### src/rtl/rsa_pkg.sv
// rtl/rsa_pkg.sv - shared RSA256 datapath constants and prep-stage state encoding
package rsa_pkg;

  localparam int RSA_WIDTH = 256;
  localparam int RSA_CNT_W = 9;

  typedef enum logic [1:0] {
    PREP_IDLE   = 2'd0,
    PREP_REDUCE = 2'd1,
    PREP_SHIFT  = 2'd2,
    PREP_DONE   = 2'd3
  } prep_state_e;

endpackage

### src/rtl/rsa_mod_dbl.sv
// rtl/rsa_mod_dbl.sv - combinational ({x,in_bit} mod N), valid when x < N
module rsa_mod_dbl #(
  parameter int WIDTH = 256
) (
  input  logic [WIDTH-1:0] x,
  input  logic             in_bit,
  input  logic [WIDTH-1:0] N,
  output logic [WIDTH-1:0] r
);

  logic [WIDTH:0] s;
  logic           ge;

  // The compare is WIDTH+1 bits wide; the subtract can be truncated because
  // the true difference is always below N when x < N.
  always_comb begin
    s  = {x, in_bit};
    ge = (s >= {1'b0, N});
    r  = ge ? (s[WIDTH-1:0] - N) : s[WIDTH-1:0];
  end

endmodule

### src/rtl/rsa_mod_prep.sv
// rtl/rsa_mod_prep.sv - computes y*2^WIDTH mod N by repeated modular doubling
// Optional RSA_PREP_FULL_REDUCE_EN adds a bit-serial y mod N phase before the doubling.
module rsa_mod_prep
  import rsa_pkg::*;
#(
  parameter int WIDTH = RSA_WIDTH,
  parameter int CNT_W = RSA_CNT_W
) (
  input  logic             clk,
  input  logic             rst,
  input  logic             start,
  input  logic [WIDTH-1:0] N,
  input  logic [WIDTH-1:0] y,
  output logic [WIDTH-1:0] m,
  output logic             finish,
  output logic             busy
);

  localparam logic [CNT_W-1:0] LAST_CNT = CNT_W'(WIDTH - 1);

  prep_state_e      state_q, state_d;
  logic [CNT_W-1:0] cnt_q, cnt_d;
  logic [WIDTH-1:0] t_q, t_d;
  logic [WIDTH-1:0] n_q, n_d;
  logic [WIDTH-1:0] m_q, m_d;
  logic             finish_q, finish_d;
  logic             dbl_bit;
  logic [WIDTH-1:0] dbl_out;
  logic             last_step;
`ifdef RSA_PREP_FULL_REDUCE_EN
  logic [WIDTH-1:0] y_q, y_d;
`endif

  assign last_step = (cnt_q == LAST_CNT);

  // Single doubler shared by the REDUCE and SHIFT phases.
  rsa_mod_dbl #(.WIDTH(WIDTH)) u_dbl (
    .x      (t_q),
    .in_bit (dbl_bit),
    .N      (n_q),
    .r      (dbl_out)
  );

  always_comb begin
    state_d  = state_q;
    cnt_d    = cnt_q;
    t_d      = t_q;
    n_d      = n_q;
    m_d      = m_q;
    finish_d = 1'b0;
    dbl_bit  = 1'b0;
`ifdef RSA_PREP_FULL_REDUCE_EN
    y_d      = y_q;
`endif
    case (state_q)
      PREP_IDLE: begin
        if (start) begin
          n_d   = N;
          cnt_d = '0;
`ifdef RSA_PREP_FULL_REDUCE_EN
          t_d     = '0;
          y_d     = y;
          state_d = PREP_REDUCE;
`else
          t_d     = y;
          state_d = PREP_SHIFT;
`endif
        end
      end
`ifdef RSA_PREP_FULL_REDUCE_EN
      PREP_REDUCE: begin
        // y is consumed MSB first by shifting the latched copy left.
        dbl_bit = y_q[WIDTH-1];
        t_d     = dbl_out;
        y_d     = {y_q[WIDTH-2:0], 1'b0};
        cnt_d   = cnt_q + 1'b1;
        if (last_step) begin
          cnt_d   = '0;
          state_d = PREP_SHIFT;
        end
      end
`endif
      PREP_SHIFT: begin
        t_d   = dbl_out;
        cnt_d = cnt_q + 1'b1;
        if (last_step) begin
          m_d      = (n_q == '0) ? '0 : dbl_out;
          finish_d = 1'b1;
          state_d  = PREP_DONE;
        end
      end
      PREP_DONE: begin
        state_d = PREP_IDLE;
      end
      default: begin
        state_d = PREP_IDLE;
      end
    endcase
  end

  always_ff @(posedge clk) begin
    if (rst) begin
      state_q  <= PREP_IDLE;
      cnt_q    <= '0;
      t_q      <= '0;
      n_q      <= '0;
      m_q      <= '0;
      finish_q <= 1'b0;
`ifdef RSA_PREP_FULL_REDUCE_EN
      y_q      <= '0;
`endif
    end else begin
      state_q  <= state_d;
      cnt_q    <= cnt_d;
      t_q      <= t_d;
      n_q      <= n_d;
      m_q      <= m_d;
      finish_q <= finish_d;
`ifdef RSA_PREP_FULL_REDUCE_EN
      y_q      <= y_d;
`endif
    end
  end

  assign m      = m_q;
  assign finish = finish_q;
  assign busy   = (state_q != PREP_IDLE);

endmodule

### config.mk
export PLATFORM = ihp-sg13g2
export DESIGN_NAME = rsa_mod_prep
export DESIGN_NICKNAME = d
export VERILOG_FILES = /design/src/rtl/rsa_pkg.sv /design/src/rtl/rsa_mod_dbl.sv /design/src/rtl/rsa_mod_prep.sv
export SDC_FILE = /design/constraint.sdc
export NUM_CORES = 2
export LEC_CHECK = 0
export BUFFER_PORTS_ARGS = -buffer_cell sg13g2_buf_2
export CAP_MARGIN = 10
export CORE_MARGIN = 22
export CORE_UTILIZATION = 55
export CTS_CLUSTER_SIZE = 5
export DETAILED_ROUTE_END_ITERATION = 12
export GPL_ROUTABILITY_DRIVEN = 0
export GPL_TIMING_DRIVEN = 1
export PLACE_DENSITY = 0.87
export SYNTH_ARGS = -nofsm -noshare
export SYNTH_HDL_FRONTEND = slang
export SYNTH_SLANG_ARGS = --single-unit
### constraint.sdc
create_clock -name clk -period 3.2 [get_ports clk]
set_input_delay 0.16 -clock clk [delete_from_list [all_inputs] [get_ports clk]]
set_output_delay 0.16 -clock clk [all_outputs]
set_load 0.01 [all_outputs]
==> metrics.md <==
| Metric | Value |
|---|---|
| CP most frequent cell | `o21ai_1` |
| H-tree lvl count | `5` |
| Site Rows | `roughly 120` |
| Cells after Synth | `8,876` |
| # port buffers | `772` |
| Clock insertion delay at the later pin of the skew report | `roughly 440 ps` |
| Wire length on Metal3 | `between 150,000 and 200,000 um` |
| YS warnings | `1` |
| Worst-Margin Slew | `between 900 and 1000 ps` |
| Crit Path Category | `reg2reg` |
| Final Cell Area | `153,000 um^2` |
| Violated checks | `fanout limit, setup timing` |
| Drt via density | `~7.7` |
| Tap cell count | `0` |
| Layout Nets | `about 12,000` |
| Vias | `approximately 90,000` |
| Slew headroom | `0.633` |
| Die area | `252,000 um^2` |
| Clock Skew | `26.5 ps` |
| Worst hold path class | `in2reg` |
| Crit-path cells | `xor2_1, nor4_2, buf_1, buf_1, nand4_1, nor2_1, a221oi_1, nor3_2, or3_1, a221oi_1, buf_2, nand2b_2, o21ai_1, buf_8, a22oi_1, a21o_2, buf_8, o21ai_1, xor2_1, nor2_2, xnor2_1, o21ai_1` |
| Post-DRT Antenna Nets | `0` |
| Max-fanout violation count | `1` |
| Layout overhead on the synthesized area | `32.2%` |
| Num CTS Buffers | `just over 200` |
| CP peak stage delay | `a little under 300 ps` |
| Period utilization | `1.25` |
| Upper clock frequency limit | `250 MHz` |
| Leak pwr | `5060 nW` |
| First-pass GRT wire length | `between 600,000 and 700,000 um` |
| I/O Pins | `773` |
| Largest net degree at the start of global routing | `17` |
| Detailed Place HPWL | `between 200,000 and 300,000 um` |
| Min Tclk post-route | `~4000 ps` |
| Core box area | `~210,000 um^2` |
| Switching Fraction | `0.343` |
| Worst VDD drop | `~13,000 uV` |
| Clk buf depth | `4` |
| DRC | `0` |
| Crit path DAT | `~4300 ps` |
| Final WS setup | `-797 ps` |
| Metal4 wire len | `between 100,000 and 150,000 um` |
| Synth Register Bits | `approximately 800` |
| Final hold vios | `0` |
| HP Start | `y[251]` |
| Routed WL | `roughly 500,000 um` |
| Crit start category | `flop` |
| CTS tree | `built` |
| Worst setup EP type | `flop` |
| Hold_ws | `~95 ps` |
| Status | `complete, but fails checks` |
| 1st-pass router iterations | `10` |
| Share of cells above drive strength 1 | `0.164` |
| Power Dens Cells | `306 nW/um^2` |
| Sequential fraction of the synthesis area | `0.331` |
| Primary FF master, synth | `dfrbpq_1` |
| Crit path required time | `3450 ps` |
| Unrepaired setup endpoints after global routing | `true` |
| Initial Util | `0.551` |
| Die Span Y | `~500 um` |
| Total track usage | `0.224` |
| Fin util | `0.729` |
| P_int | `between 30 and 40 mW` |
| Sequential Power Share | `0.320` |
| GRT overflow | `0` |
| Die X | `~500 um` |
| Pwr Total | `46.7 mW` |
| Placed Area | `between 100,000 and 150,000 um^2` |
| Max cap viols | `0` |
| Crit. Startpoint | `t_q[13]` |
| Worst r2r src | `t_q[13]` |
| Wire per inst | `43.2 um` |
| Clock Power Share | `0.302` |
| Root Driver | `buf_16` |
| Final Slew Violations | `0` |
| 1st-iter DRT viols | `13,900` |
| Max Fanout on Critical Path | `4` |
| Mean post-synth cell area | `between 10 and 15 um^2` |
| Initial antenna violation count | `2` |
| Net Switching | `about 16 mW` |
| Vias in the first global route | `between 70,000 and 80,000` |
| Worst-path clk slew | `~30 ps` |
| Distinct cell type count after synthesis | `approximately 40` |
| CP max-delay cell | `nor4_2` |
| Post-Synthesis Cell Area | `115,000 um^2` |
| Final non-filler cell total | `roughly 12,000` |
| Final setup vio count | `~510` |
| Cells after DPL | `about 10,000` |
| Clk sinks | `780` |
| Metal2 WL | `188,000 um` |
| Comb power frac | `0.378` |
state kept, by name (all words and copies together) (netlist names):
register,cells
cnt_q,9
finish,1
m,256
n_q,256
state_q,2
t_q,256
area by class of cell:
class / count / area [um^2]
multi-input cells: 6590 / 65500
fillers: 7984 / 56900
flip-flops and latches: 780 / 38400
repair buffers: 3091 / 32100
clock buffers: 209 / 9480
tie cells: 780 / 5660
inverters: 260 / 1420
diodes: 1 / 5.44
path summary, 6_finish.rpt:
path                            slack (ps)  cells after the start       end
worst max-delay path                  -800                     22    m[240]
worst min-delay path                    90                      4  t_q[251]
worst max register to register        -800                     22    m[240]
worst min register to register         280                      2    m[213]
layout by cell type, fill, tap and decap left out, types with 74 or more instances in the layout:
| master | instances |
|---|---|
| nand2b_1 | 456 |
| nor2_1 | 741 |
| xnor2_1 | 448 |
| buf_2 | 945 |
| nand3_1 | 107 |
| and2_1 | 102 |
| nand2_1 | 1065 |
| dlygate4sd3_1 | 495 |
| nor4_1 | 112 |
| dfrbpq_1 | 683 |
| nor3_1 | 77 |
| nor2b_1 | 323 |
| nor2_2 | 197 |
| buf_1 | 1501 |
| or2_1 | 74 |
| dfrbpq_2 | 97 |
| a21oi_1 | 832 |
| o21ai_1 | 914 |
| inv_1 | 255 |
| a21oi_2 | 107 |
| nand4_1 | 117 |
| tiehi | 780 |
| xor2_1 | 151 |
| mux2_1 | 105 |
| a221oi_1 | 198 |
| a21o_1 | 91 |
| buf_16 | 266 |
metal layers:
layer,share of wire,track usage,up-vias
Metal2,0.37,0.523,40600
Metal1,-,-,34800
Metal5,0.020,0.00319,-
Metal4,0.24,0.0897,1440
Metal3,0.36,0.309,13300
worst max-delay path, delay by kind of cell (launching register included):
family,cells,cell delay (ps)
and+or+nand+nor,7,1140
AOI/OAI and AO/OA,7,1150
DFF,1,270
xor gates and xnor gates,3,570
buffers and inverters,5,650
cell usage after synthesis (23+ instances only):
master / instances / area share
buf_8: 63 / 0.013
a22oi_1: 39 / 0.0037
inv_1: 259 / 0.012
a21o_1: 96 / 0.011
dfrbpq_1: 780 / 0.33
buf_1: 664 / 0.042
nand3_1: 107 / 0.0084
mux2_1: 105 / 0.017
or3_1: 23 / 0.0025
nor4_1: 133 / 0.013
and3_1: 30 / 0.0033
a21oi_1: 927 / 0.073
nor2_1: 927 / 0.058
and4_1: 34 / 0.0043
nor3_1: 90 / 0.0071
buf_4: 199 / 0.025
nor4_2: 41 / 0.0077
nand4_1: 117 / 0.011
xnor2_1: 448 / 0.056
or2_1: 75 / 0.0059
o21ai_1: 914 / 0.072
nand2b_1: 463 / 0.036
xor2_1: 151 / 0.019
a221oi_1: 198 / 0.025
and2_1: 107 / 0.0084
nor2b_1: 373 / 0.029
buf_2: 318 / 0.025
nand2_1: 1086 / 0.068
power groups by stage:
stage / combinational, mW / sequential, mW / clock (mW)
5_1_grt: 18.2 / 14.9 / 14.3
4_1_cts: 13.9 / 14.8 / 13.4
2_1_floorplan: 9.50 / 14.3 / 0
3_5_place_dp: 12.5 / 14.8 / 0
6_report: 17.7 / 14.9 / 14.1
3_3_place_gp: 12.2 / 14.8 / 0
stage by stage:
stage,setup WS [ps],setup TNS (ps)
floorplan,351,0
global placement,-361,-41270
detailed placement,-481,-82740
CTS,-86.1,-547
global route,-709,-250440
finish,-797,-204510
logic make-up (layout without fill, tap and decap cells):
kind of cell              Yosys count  after routing  synth area share
and+or+nand+nor                  3699           3699             0.274
AOI/OAI and AO/OA                2187           2187             0.185
buffers and inverters            1505           3560             0.117
DFF                               780            780             0.331
xor gates and xnor gates          599            599            0.0753
muxes                             105            105            0.0165
other                               1            781         0.0000629
timing repair:
action                                  4_1_cts  5_1_grt
gates resized for setup                     232      520
pin swaps                                   205      403
setup buffers                               363      297
hold buffers                                495        0
endpoints found under the setup margin      512      512
endpoints found under the hold margin       494        0
No activity file was read; power rests on OpenSTA's default activity.
